===== src/rtl/pic_inta_sequencer_if.sv =====
// Bus bundle between the 8259 IRQ/priority stage, the OCW decode, the CPU
// acknowledge input and the data-bus driver on one side, and the INTA
// sequencer on the other.
//   master : the surrounding PIC logic / CPU side (drives requests, mask,
//            ICW fields, INTA and EOI strobes; receives INT, ISR, vector)
//   slave  : pic_inta_sequencer
// Signals:
//   irr[7:0]         pending requests             (master -> slave)
//   imr[7:0]         mask, 1 = masked             (master -> slave)
//   vector_base[4:0] ICW2 T7..T3                  (master -> slave)
//   auto_eoi         ICW4 AEOI                    (master -> slave)
//   INTA             acknowledge, active low      (master -> slave)
//   eoi_nonspecific  one-cycle strobe             (master -> slave)
//   eoi_specific     one-cycle strobe             (master -> slave)
//   eoi_level[2:0]   level for specific EOI       (master -> slave)
//   INT              interrupt request to CPU     (slave -> master)
//   isr[7:0]         in-service register          (slave -> master)
//   irr_clear[7:0]   one-hot IRR clear pulse      (slave -> master)
//   vector_data[7:0] vector byte                  (slave -> master)
//   vector_drive     data-bus drive enable        (slave -> master)
interface pic_inta_sequencer_if;
  logic [7:0] irr;
  logic [7:0] imr;
  logic [4:0] vector_base;
  logic       auto_eoi;
  logic       INTA;
  logic       eoi_nonspecific;
  logic       eoi_specific;
  logic [2:0] eoi_level;
  logic       INT;
  logic [7:0] isr;
  logic [7:0] irr_clear;
  logic [7:0] vector_data;
  logic       vector_drive;

  modport master (
    output irr, imr, vector_base, auto_eoi, INTA,
           eoi_nonspecific, eoi_specific, eoi_level,
    input  INT, isr, irr_clear, vector_data, vector_drive
  );

  modport slave (
    input  irr, imr, vector_base, auto_eoi, INTA,
           eoi_nonspecific, eoi_specific, eoi_level,
    output INT, isr, irr_clear, vector_data, vector_drive
  );
endinterface


===== src/rtl/pic_inta_sequencer.sv =====
// 8259 interrupt-acknowledge sequencer (8086 mode, two INTA pulses).
// Fully-nested fixed priority (IR0 highest), drives INT, maintains the
// in-service register (set on first INTA, cleared by EOI or auto-EOI) and
// presents the vector byte {vector_base, level} during the second INTA pulse.
// Ports:
//   clk   : system clock, all state changes on the rising edge
//   reset : synchronous, active-high
//   bus   : pic_inta_sequencer_if.slave (see interface file for signals)
module pic_inta_sequencer (
  input  logic                       clk,
  input  logic                       reset,
  pic_inta_sequencer_if.slave        bus
);

  typedef enum logic [1:0] {
    IDLE  = 2'd0,
    ACK1  = 2'd1,
    WAIT2 = 2'd2,
    ACK2  = 2'd3
  } state_t;

  state_t     state_reg;
  logic       inta_q_reg;
  logic       int_reg;
  logic [7:0] isr_reg;
  logic [7:0] isr_next;
  logic [7:0] irr_clear_reg;
  logic [7:0] vector_data_reg;
  logic       vector_drive_reg;
  logic [2:0] level_reg;
  logic       spurious_reg;

  logic [7:0] cand;
  logic [2:0] win_lvl;
  logic       win_any;
  logic [2:0] isr_lvl;
  logic       isr_any;
  logic       winner_valid;
  logic       fall;
  logic       rise;
  logic [7:0] clr_mask;
  logic [7:0] set_mask;

  assign fall = inta_q_reg & ~bus.INTA;
  assign rise = ~inta_q_reg & bus.INTA;
  assign cand = bus.irr & ~bus.imr;

  // Lowest set index of the candidates and of the ISR. Scanning downward
  // leaves the lowest index as the last assignment.
  always_comb begin
    win_lvl = 3'd0;
    win_any = 1'b0;
    isr_lvl = 3'd0;
    isr_any = 1'b0;
    for (int i = 7; i >= 0; i--) begin
      if (cand[i]) begin
        win_lvl = 3'(i);
        win_any = 1'b1;
      end
      if (isr_reg[i]) begin
        isr_lvl = 3'(i);
        isr_any = 1'b1;
      end
    end
    // Fully nested: a request is only granted if strictly higher priority
    // than everything already in service.
    winner_valid = win_any && (!isr_any || (win_lvl < isr_lvl));
  end

  // ISR clear sources (EOI, auto-EOI) and the set from the first INTA.
  always_comb begin
    clr_mask = 8'h00;
    set_mask = 8'h00;
    if (bus.eoi_specific)
      clr_mask[bus.eoi_level] = 1'b1;
    else if (bus.eoi_nonspecific && isr_any)
      clr_mask[isr_lvl] = 1'b1;
    if ((state_reg == ACK2) && rise && bus.auto_eoi && !spurious_reg)
      clr_mask[level_reg] = 1'b1;
    if ((state_reg == IDLE) && fall && winner_valid)
      set_mask[win_lvl] = 1'b1;
  end

  // Clears apply first, then the set, so a set on the same bit wins.
  genvar gi;
  generate
    for (gi = 0; gi < 8; gi++) begin : g_isr_bit
      assign isr_next[gi] = set_mask[gi] | (isr_reg[gi] & ~clr_mask[gi]);
    end
  endgenerate

  always_ff @(posedge clk) begin
    if (reset) begin
      state_reg        <= IDLE;
      inta_q_reg       <= 1'b0;
      int_reg          <= 1'b0;
      isr_reg          <= 8'h00;
      irr_clear_reg    <= 8'h00;
      vector_data_reg  <= 8'h00;
      vector_drive_reg <= 1'b0;
      level_reg        <= 3'd0;
      spurious_reg     <= 1'b0;
    end else begin
      inta_q_reg    <= bus.INTA;
      isr_reg       <= isr_next;
      irr_clear_reg <= set_mask;
      int_reg       <= 1'b0;
      case (state_reg)
        IDLE: begin
          int_reg <= winner_valid;
          if (fall) begin
            // No valid winner: acknowledge as spurious IR7, ISR untouched.
            level_reg    <= winner_valid ? win_lvl : 3'd7;
            spurious_reg <= ~winner_valid;
            int_reg      <= 1'b0;
            state_reg    <= ACK1;
          end
        end
        ACK1: begin
          if (rise)
            state_reg <= WAIT2;
        end
        WAIT2: begin
          if (fall) begin
            vector_drive_reg <= 1'b1;
            vector_data_reg  <= {bus.vector_base, level_reg};
            state_reg        <= ACK2;
          end
        end
        ACK2: begin
          if (rise) begin
            vector_drive_reg <= 1'b0;
            state_reg        <= IDLE;
          end
        end
        default: state_reg <= IDLE;
      endcase
    end
  end

  assign bus.INT          = int_reg;
  assign bus.isr          = isr_reg;
  assign bus.irr_clear    = irr_clear_reg;
  assign bus.vector_data  = vector_data_reg;
  assign bus.vector_drive = vector_drive_reg;

endmodule


===== src/flat_wrapper.sv =====
// flat-port wrapper written by rule: the top's interface ports become plain ports
module pic_inta_sequencer_flat 
  (clk, reset, bus_irr, bus_imr, bus_vector_base, bus_auto_eoi, bus_INTA, bus_eoi_nonspecific, bus_eoi_specific, bus_eoi_level, bus_INT, bus_isr, bus_irr_clear, bus_vector_data, bus_vector_drive);
  pic_inta_sequencer_if bus_i ();
  input  logic clk;
  input  logic reset;
  input wire logic [$bits(bus_i.irr)-1:0] bus_irr;
  input wire logic [$bits(bus_i.imr)-1:0] bus_imr;
  input wire logic [$bits(bus_i.vector_base)-1:0] bus_vector_base;
  input wire logic [$bits(bus_i.auto_eoi)-1:0] bus_auto_eoi;
  input wire logic [$bits(bus_i.INTA)-1:0] bus_INTA;
  input wire logic [$bits(bus_i.eoi_nonspecific)-1:0] bus_eoi_nonspecific;
  input wire logic [$bits(bus_i.eoi_specific)-1:0] bus_eoi_specific;
  input wire logic [$bits(bus_i.eoi_level)-1:0] bus_eoi_level;
  output wire logic [$bits(bus_i.INT)-1:0] bus_INT;
  output wire logic [$bits(bus_i.isr)-1:0] bus_isr;
  output wire logic [$bits(bus_i.irr_clear)-1:0] bus_irr_clear;
  output wire logic [$bits(bus_i.vector_data)-1:0] bus_vector_data;
  output wire logic [$bits(bus_i.vector_drive)-1:0] bus_vector_drive;
  assign bus_i.irr = bus_irr;
  assign bus_i.imr = bus_imr;
  assign bus_i.vector_base = bus_vector_base;
  assign bus_i.auto_eoi = bus_auto_eoi;
  assign bus_i.INTA = bus_INTA;
  assign bus_i.eoi_nonspecific = bus_eoi_nonspecific;
  assign bus_i.eoi_specific = bus_eoi_specific;
  assign bus_i.eoi_level = bus_eoi_level;
  assign bus_INT = bus_i.INT;
  assign bus_isr = bus_i.isr;
  assign bus_irr_clear = bus_i.irr_clear;
  assign bus_vector_data = bus_i.vector_data;
  assign bus_vector_drive = bus_i.vector_drive;
  pic_inta_sequencer u_core (.clk(clk), .reset(reset), .bus(bus_i));
endmodule

===== config.mk =====
export PLATFORM = ihp-sg13g2
export DESIGN_NAME = pic_inta_sequencer_flat
export DESIGN_NICKNAME = d
export VERILOG_FILES = /design/src/rtl/pic_inta_sequencer_if.sv /design/src/rtl/pic_inta_sequencer.sv /design/src/flat_wrapper.sv
export SDC_FILE = /design/constraint.sdc
export NUM_CORES = 1
export LEC_CHECK = 0
export BUFFER_PORTS_ARGS = -buffer_cell sg13g2_buf_2
export CORE_AREA = 20 20 131 134
export CTS_CLUSTER_DIAMETER = 150
export DETAILED_ROUTE_END_ITERATION = 12
export DIE_AREA = 0 0 151 154
export PLACE_DENSITY = 0.56
export SLEW_MARGIN = 25
export SYNTH_ARGS = -nofsm -noshare
export SYNTH_HDL_FRONTEND = slang
export SYNTH_SLANG_ARGS = --single-unit

===== constraint.sdc =====
create_clock -name clk -period 2.1 [get_ports clk]
set_input_delay 0.21 -clock clk [delete_from_list [all_inputs] [get_ports clk]]
set_output_delay 0.21 -clock clk [all_outputs]
set_load 0.02 [all_outputs]

==> results.md, run 1 <==
- Tmin final: about 1500 ps
- CTS buffer count: 9
- Worst setup SP type: flip-flop
- Static Leakage: approximately 500 nW
- Sequential share of the synthesized area: 48.5%
- RSZ-0062 raised after global routing: false
- Die ar.: between 0.02 and 0.025 mm2
- Clock sinks: 33
- FF-to-FF path depth: 7
- CTS tree: done
- Layout Nets: ~350
- Max Cap Violations: 0
- Ys Warns: 1
- Die Ht: about 150 um
- WP data required: approximately 2200 ps
- Wire per inst: between 20 and 25 um
- Metal3 wire len: 3420 um
- Hold slack: approximately 150 ps
- IO Count: 56
- Area Overhead vs Synth: 25.9%
- First-pass DRT Iterations: 4
- Worst setup path start: u_core.bus.isr[7]
- Cell Area, Synth: around 0.0033 mm2
- VDD IR max: ~0.006 V
- Max Freq: slightly below 700 MHz
- Final hold violation count: 0
- RR Endpoint: u_core.bus.isr[5]
- Critical path type: reg -> reg
- Post-CTS Repair Setup Buffers: 0
- Routed via count: 1680
- Worst-Margin Slew: between 300 and 400 ps
- Seq. cell area: approximately 0.0016 mm2
- Final period util: a little over two thirds
- Status: finished, final reports clean
- Iteration-0 DRC Markers: 79
- Post_cts resized: 0
- Well-Tap Cells: 0
- Max-fanout violation count: 0
- Worst skew pair latency: 230 ps
- DRC viols: 0
- Max clock buf depth: 2
- Syn Inst Count: 224
- Register bit total from synthesis: 33
- Post-route setup TNS: 0 ps
- Commonest non-fill, non-tap cell in the layout: buf_2
- Worst Hold Class: in -> reg
- Avg Synthesized Cell Area: between 10 and 15 um2
- Final setup fails: 0
- Crit path capture: u_core.bus.isr[5]
- DP HPWL: 6030 um
- Post-route core utilization: between 30% and 40%
- Multi-input logic area: around 0.0016 mm2
- Synth unique cells: 28
- Cell Pwr Density: roughly 310 mW/mm2
- Final Max Tran Viols: 0
- Worst slew margin: a little under 90%
- Metal4 Wirelength: between 100 and 150 um
- H-tree depth: 3
- Global route overflow: 0
- Setup crit end kind: flip-flop
- Final antenna-violating net count: 0
- FILL cells: 824
- Initial antenna violation count: 0
- Hold buffer count at CTS: 0
- GR Util All Layers: 4.50%
- Std-Cell Rows: 29
- Final WL: between 7000 and 8000 um
- Commonest cells after routing, fill and taps aside: buf_2, dfrbpq_1, tiehi
- First-pass GRT wire length: 11400 um
- DR vias/cell: ~5.2
- GP Congestion: about 0.53
- Fraction of layout instances using a drive strength above 1: a little over a fifth
- Pin count of the biggest net entering global routing: 9
- Largest fanout on the critical path: 6
- RR Startpoint: u_core.bus.isr[7]
- R2r setup slk: around 640 ps
- Number of diodes: 0
- Core Region: approximately 0.012 mm2
- Critical Path AT: 1550 ps
- Port Buffers: between 50 and 60
- Clock transition at the registers of the reported paths: approximately 40 ps
- Worst Skew: ~5.6 ps
- Number of global-route vias before repair: about 1900
- Initial Util: around 28%
- DIE WIDTH: around 150 um
- Root Driver: buf_4
- Wl on Metal2: roughly 3800 um
==> worst min-delay path by stage <==
stage	start	end	slack [ps]	cells after the start
after global routing	bus_vector_base[1]	u_core.bus.vector_data[4]	130	3
after CTS	bus_vector_base[1]	u_core.bus.vector_data[4]	140	3
final	bus_INTA	u_core.inta_q_reg	150	2
after detailed placement	u_core.bus.vector_data[2]	u_core.bus.vector_data[2]	290	2
after floorplan	reset	u_core.bus.vector_data[0]	260	1
after global placement	u_core.bus.vector_data[7]	u_core.bus.vector_data[7]	290	2
==> metal layers <==
layer	track usage, %	vias to the layer above	part of all wire, %
Metal2	10.5	700	52
Metal1	-	962	-
Metal4	0	0	1.4
Metal5	0	-	0
Metal3	7.74	18	47
==> cell type report <==
cell class | count | share of cell area [%]
timing repair buffer | 57 | 12.2
clock inverter | 7 | 0.908
tie | 33 | 5.71
inverter | 7 | 0.908
sequential | 33 | 38.5
clock buffer | 9 | 3.11
multi-input combinational | 177 | 38.6
==> cell families after synthesis <==
family / synth area share, %
simple gates: 31.2
compound gates: 16.9
flops: 48.5
buf+inv: 2.72
xor+xnor: 0.436
other cells: 0.218
==> cell usage after synthesis, drive strengths merged <==
cell | instances | area (um2)
nand2b | 16 | 156
nor2 | 19 | 142
xor2 | 1 | 14.5
nand2 | 31 | 225
or2 | 5 | 47.2
dfrbpq | 33 | 1620
tiehi | 1 | 7.26
and4 | 1 | 14.5
nor4 | 2 | 21.8
a21oi | 21 | 191
a221oi | 8 | 116
or3 | 1 | 12.7
and2 | 7 | 63.5
nand3 | 5 | 45.4
nor3 | 8 | 79.8
o21ai | 26 | 236
inv | 7 | 38.1
nand4 | 4 | 43.5
nor2b | 18 | 163
a22oi | 2 | 21.7
buf | 6 | 52.6
and3 | 2 | 25.4
==> report_power, final <==
group	internal (mW)	total (mW)	switching, mW
clock network	0.167	0.325	0.158
logic	0.0454	0.113	0.0678
registers	0.865	0.872	0.00735
==> stage by stage <==
stage	worst slack (ps)	cells	total power, mW	cell area, um2
6_report	639	323	1.31	4190
5_1_grt	529	323	1.37	4190
4_1_cts	648	323	1.33	4190
3_5_place_dp	551	307	0.995	4030
3_3_place_gp	527	307	0.994	4030
2_1_floorplan	859	256	0.954	3570
==> critical path, stage by stage (launching register included) <==
cell	delay, ps
dfrbpq_1	230
nor2b_1	120
o21ai_1	70
a21oi_1	260
a22oi_1	200
o21ai_1	160
nand3_1	180
o21ai_1	120
(Power assumes the default switching activity.)
==> inputs of run 2 (changes only) <==
PLACE_DENSITY = 0.57   (was 0.56)
clock period = 1.3 ns   (was 2.1 ns; I/O delays follow)
==> results.md, run 2 (synthesis gave the netlist of run 1 again) <==
- Layout Nets: around 370
- Fraction of layout instances using a drive strength above 1: between 20% and 30%
- Post-route setup TNS: 0 ps
- CTS buffer count: 9
- Number of diodes: 0
- Die Ht: about 150 um
- GR Util All Layers: approximately 4.8%
- Final Max Tran Viols: 0
- FF-to-FF path depth: 9
- RR Endpoint: u_core.level_reg[0]
- Wl on Metal2: about 4100 um
- Routed via count: about 1800
- WP data required: around 1400 ps
- Max Freq: between 800 and 900 MHz
- DIE WIDTH: 151 um
- First-pass GRT wire length: 12100 um
- Metal3 wire len: around 3600 um
- Worst-path cell chain: nor2_1 -> o21ai_1 -> a21oi_2 -> buf_1 -> o21ai_1 -> o21ai_1 -> buf_2 -> nor2b_2 -> a21oi_2
- DP HPWL: ~6000 um
- Max clock buf depth: 2
- Worst setup SP type: flip-flop
- Setup crit end kind: flip-flop
- Most used cell, CP: o21ai_1
- RR Startpoint: u_core.bus.isr[4]
- Worst slew margin: between 80% and 90%
- GP Congestion: roughly 0.53
- Worst-Margin Slew: 318 ps
- Clock sinks: 33
- Tmin final: approximately 1200 ps
- Root Driver: buf_4
- Wire per inst: roughly 22 um
- Number of global-route vias before repair: 1914
- Worst Hold Class: in -> reg
- FILL cells: roughly 850
- VDD IR max: between 0.003 and 0.004 V
- Post-route core utilization: 36.5%
- IO Count: 56
- Final hold violation count: 0
- Status: finished, final reports clean
- Largest fanout on the critical path: 4
- Metal4 Wirelength: just over 90 um
- Commonest cells after routing, fill and taps aside: buf_2, tiehi, nand2_1
- Area Overhead vs Synth: 32.6%
- DR vias/cell: 5.09
- Worst path slowest cell: dfrbpq_1
- Clock transition at the registers of the reported paths: roughly 40 ps
- Critical path type: reg -> reg
- Worst Skew: ~7.2 ps
- Hold depth: 2
- Hold EP: u_core.state_reg[0]
- Final period util: a little over nine tenths
- Seq. cell area: ~0.0016 mm2
- First-pass DRT Iterations: 4
- Worst skew pair latency: roughly 230 ps
- Critical Path AT: approximately 1300 ps
- Initial Util: roughly 28%
- DRC viols: 0
- Hold buffer count at CTS: 0
- Final setup fails: 0
- Global route overflow: 0
- Die ar.: 0.0233 mm2
- R2r setup slk: ~73 ps
- Hold_sp: reset
- Well-Tap Cells: 0
- Static Leakage: 488 nW
- H-tree depth: 3
- RSZ-0062 raised after global routing: true
- Initial antenna violation count: 0
- Cell Pwr Density: around 490 mW/mm2
- Std-Cell Rows: 29
- Multi-input logic area: 0.00165 mm2
- Final WL: around 7800 um
- Max-fanout violation count: 0
- Core Region: about 0.012 mm2
- Commonest non-fill, non-tap cell in the layout: buf_2
- CTS tree: done
- Port Buffers: between 50 and 60
- Max Cap Violations: 0
- Final antenna-violating net count: 0
- Pin count of the biggest net entering global routing: 9
- Iteration-0 DRC Markers: 77
- Crit-path max cell delay: roughly 210 ps
==> run 2: changes by cell type in the layout (fill, tap and decap cells not counted) <==
cell,change
nor2b_1,-2
dfrbpq_2,+4
buf_1,+24
nor4_1,-1
a21oi_2,+3
nor4_2,+1
dfrbpq_1,-4
nor2b_2,+2
buf_2,+1
a21oi_1,-3
==> run 2: timing repair <==
item	CTS	global route
pin swaps	1	8
setup buffers	1	7
setup endpoints to repair	1	9
gates resized for setup	0	10
cloned	0	0
==> run 2: area by class of cell <==
| type | instances | share of cell area (%) |
|---|---|---|
| Multi-Input combinational cell | 177 | 37.4 |
| Sequential cell | 33 | 36.7 |
| Timing Repair Buffer | 82 | 15.8 |
| Tie cell | 33 | 5.42 |
| Clock buffer | 9 | 2.96 |
| Clock inverter | 7 | 0.862 |
| Inverter | 7 | 0.862 |
==> run 2: worst max path at each step <==
stage	start	endpoint	slack [ps]
2_1_floorplan	u_core.bus.isr[7]	u_core.level_reg[1]	60
6_report	u_core.bus.isr[4]	u_core.level_reg[0]	70
5_1_grt	u_core.bus.isr[4]	u_core.level_reg[0]	-30
3_5_place_dp	bus_irr[2]	u_core.level_reg[0]	-20
3_3_place_gp	u_core.bus.isr[7]	u_core.level_reg[0]	50
4_1_cts	u_core.bus.isr[7]	u_core.bus.isr[5]	10
==> run 2: where the power goes <==
| group | switching (mW) | total [mW] | internal (mW) |
|---|---|---|---|
| Clock | 0.270 | 0.540 | 0.270 |
| Combinational | 0.116 | 0.202 | 0.0856 |
| Sequential | 0.0114 | 1.41 | 1.40 |
| Total | 0.398 | 2.15 | 1.75 |
==> run 2: worst max-delay path: cells and delay by family, from the launching register on <==
kind / cells / cell delay [ps]
AOI/OAI and AO/OA: 5 / 430
buffers and inverters: 2 / 230
and+or+nand+nor: 2 / 220
DFF: 1 / 210
==> run 2: layer usage <==
metal	up-vias	global-route usage, %	part of all wire (%)
Metal2	748	11.3	53
Metal5	-	0	0
Metal4	0	0	1.2
Metal1	1012	-	-
Metal3	12	8.02	46
==> run 2: through the flow <==
| step | cells | worst slack (ps) | area (um2) | hold WS [ps] | power, mW |
|---|---|---|---|---|---|
| 2_1_floorplan | 256 | 59.9 | 3570 | 183 | 1.54 |
| 3_3_place_gp | 324 | 46.1 | 4150 | 287 | 1.61 |
| 5_1_grt | 348 | -31.9 | 4420 | 51.6 | 2.23 |
| 4_1_cts | 341 | 14.2 | 4330 | 57.2 | 2.16 |
| 3_5_place_dp | 324 | -17.4 | 4150 | 291 | 1.62 |
| 6_report | 348 | 72.6 | 4420 | 66.7 | 2.15 |
==> inputs of run 3 (changes only) <==
CELL_PAD_IN_SITES_DETAIL_PLACEMENT = 0   (was not set)
CELL_PAD_IN_SITES_GLOBAL_PLACEMENT = 1   (was not set)
PLACE_DENSITY = 0.69   (was 0.57)
==> results.md, run 3 (synthesis gave the netlist of run 1 again) <==
- Setup ws final: roughly 100 ps
- First-pass DRT Iterations: 4
- Commonest cells after routing, fill and taps aside: buf_2, tiehi, nand2_1, dfrbpq_1, o21ai_1
- Number of diodes: 0
- Hold buffer count at CTS: 0
- Routed via count: 1787
- Worst skew pair latency: around 220 ps
- Clock transition at the registers of the reported paths: approximately 40 ps
- Critical path type: reg -> reg
- Clk network pwr share: between 20% and 30%
- Core Region: roughly 0.012 mm2
- Final Max Tran Viols: 0
- RSZ-0062 raised after global routing: false
- Area after DPL: 0.00416 mm2
- Post-route setup TNS: 0 ps
- Final period util: about 92%
- Status: finished, final reports clean
- Final instance area: ~0.0044 mm2
- Cell Pwr Density: 488 mW/mm2
- R2r setup slk: around 100 ps
- CTS tree: done
- GP Congestion: 0.524
- Die Ht: 154 um
- Commonest non-fill, non-tap cell in the layout: buf_2
- Worst-Margin Slew: between 300 and 400 ps
- Pint: 1.75 mW
- Setup crit end kind: flip-flop
- Fraction of layout instances using a drive strength above 1: between 20% and 30%
- Iteration-0 DRC Markers: 91
- Tmin final: between 1000 and 1500 ps
- Clock sinks: 33
- Psw: slightly below 400 uW
- Final WL: 7590 um
- Max clock buf depth: 2
- Inst Count DP: around 330
- Post-Place Worst Slack: -12.6 ps
- Pin count of the biggest net entering global routing: 9
- Layout Nets: ~370
- Port Buffers: 55
- WP data required: 1390 ps
- First-pass GRT wire length: 11600 um
- Final setup fails: 0
- Max Freq: approximately 830 MHz
- Number of global-route vias before repair: roughly 1900
- Initial Util: roughly 28%
- Post-route core utilization: between 30% and 40%
- DR vias/cell: between 5 and 6
- Static Leakage: 488 nW
- Worst Hold Class: in -> reg
- Wire per inst: 22.1 um
- Max Cap Violations: 0
- GR Util All Layers: 4.60%
- CTS buffer count: 9
- Well-Tap Cells: 0
- Largest fanout on the critical path: 4
- Global route overflow: 0
- Critical Path AT: 1290 ps
- VDD IR max: 0.00709 V
- Total power: 2.14 mW
- DP HPWL: between 6000 and 7000 um
- Metal3 wire len: 3640 um
- Die ar.: approximately 0.023 mm2
- H-tree depth: 3
- Combinational Power Share: a little under a tenth
- DRC viols: 0
- Power share of the sequential group: 66.0%
- Non-filler cells, final: between 300 and 400
- DIE WIDTH: between 150 and 200 um
- Final antenna-violating net count: 0
- Hold slack: roughly 71 ps
- Wl on Metal2: about 3800 um
- Worst setup SP type: flip-flop
- Worst slew margin: 86.9%
- Std-Cell Rows: 29
- Worst Skew: around 3.4 ps
- Initial antenna violation count: 0
- Metal4 Wirelength: around 130 um
- IO Count: 56
- Switching Share: roughly 18%
- Max-fanout violation count: 0
- Root Driver: buf_4
- Final hold violation count: 0
- Area Overhead vs Synth: 31.2%
==> run 3: cell count changes in the layout (fill, tap and decap cells not counted), sizes merged <==
cell / delta
buf: -5
==> run 3: repair_timing <==
action | 4_1_cts | 5_1_grt
resized for setup | 0 | 7
setup buffers | 0 | 2
setup endpoints to repair | 0 | 10
==> run 3: path summary, 6_finish.rpt <==
kind / from / to / cells past startpoint
worst min-delay path: reset / u_core.state_reg[0] / 2
worst max register to register: u_core.bus.isr[4] / u_core.bus.isr[5] / 7
worst min register to register: u_core.bus.vector_data[4] / u_core.bus.vector_data[4] / 2
worst max-delay path: u_core.bus.isr[4] / u_core.bus.isr[5] / 7
==> run 3: area by class of cell <==
cell class	count	area (um2)
sequential	33	1620
tie	33	240
timing repair buffer	77	660
inverter	7	38.1
clock inverter	7	38.1
clock buffer	9	131
fill	855	7730
multi-input combinational	177	1650
==> run 3: critical path: stages (launching register included) <==
cell	delay [ps]
dfrbpq_1	210
nor2_2	80
o21ai_1	100
a21oi_2	140
a22oi_1	120
o21ai_1	140
nand3_1	170
o21ai_1	110
==> run 3: power by group through the flow <==
| stage | clock network (mW) | logic (mW) | registers, mW |
|---|---|---|---|
| global route | 0.603 | 0.218 | 1.41 |
| global placement | 0 | 0.191 | 1.42 |
| finish | 0.531 | 0.195 | 1.41 |
| CTS | 0.551 | 0.193 | 1.41 |
| floorplan | 0 | 0.113 | 1.43 |
| detailed placement | 0 | 0.192 | 1.42 |
==> run 3: layer usage <==
layer   vias up  track usage (%)  part of all wire, %
Metal1      999                -                    -
Metal2      769             10.7                   50
Metal3       19             7.94                   48
Metal4        0                0                  1.6
Metal5        -                0                    0
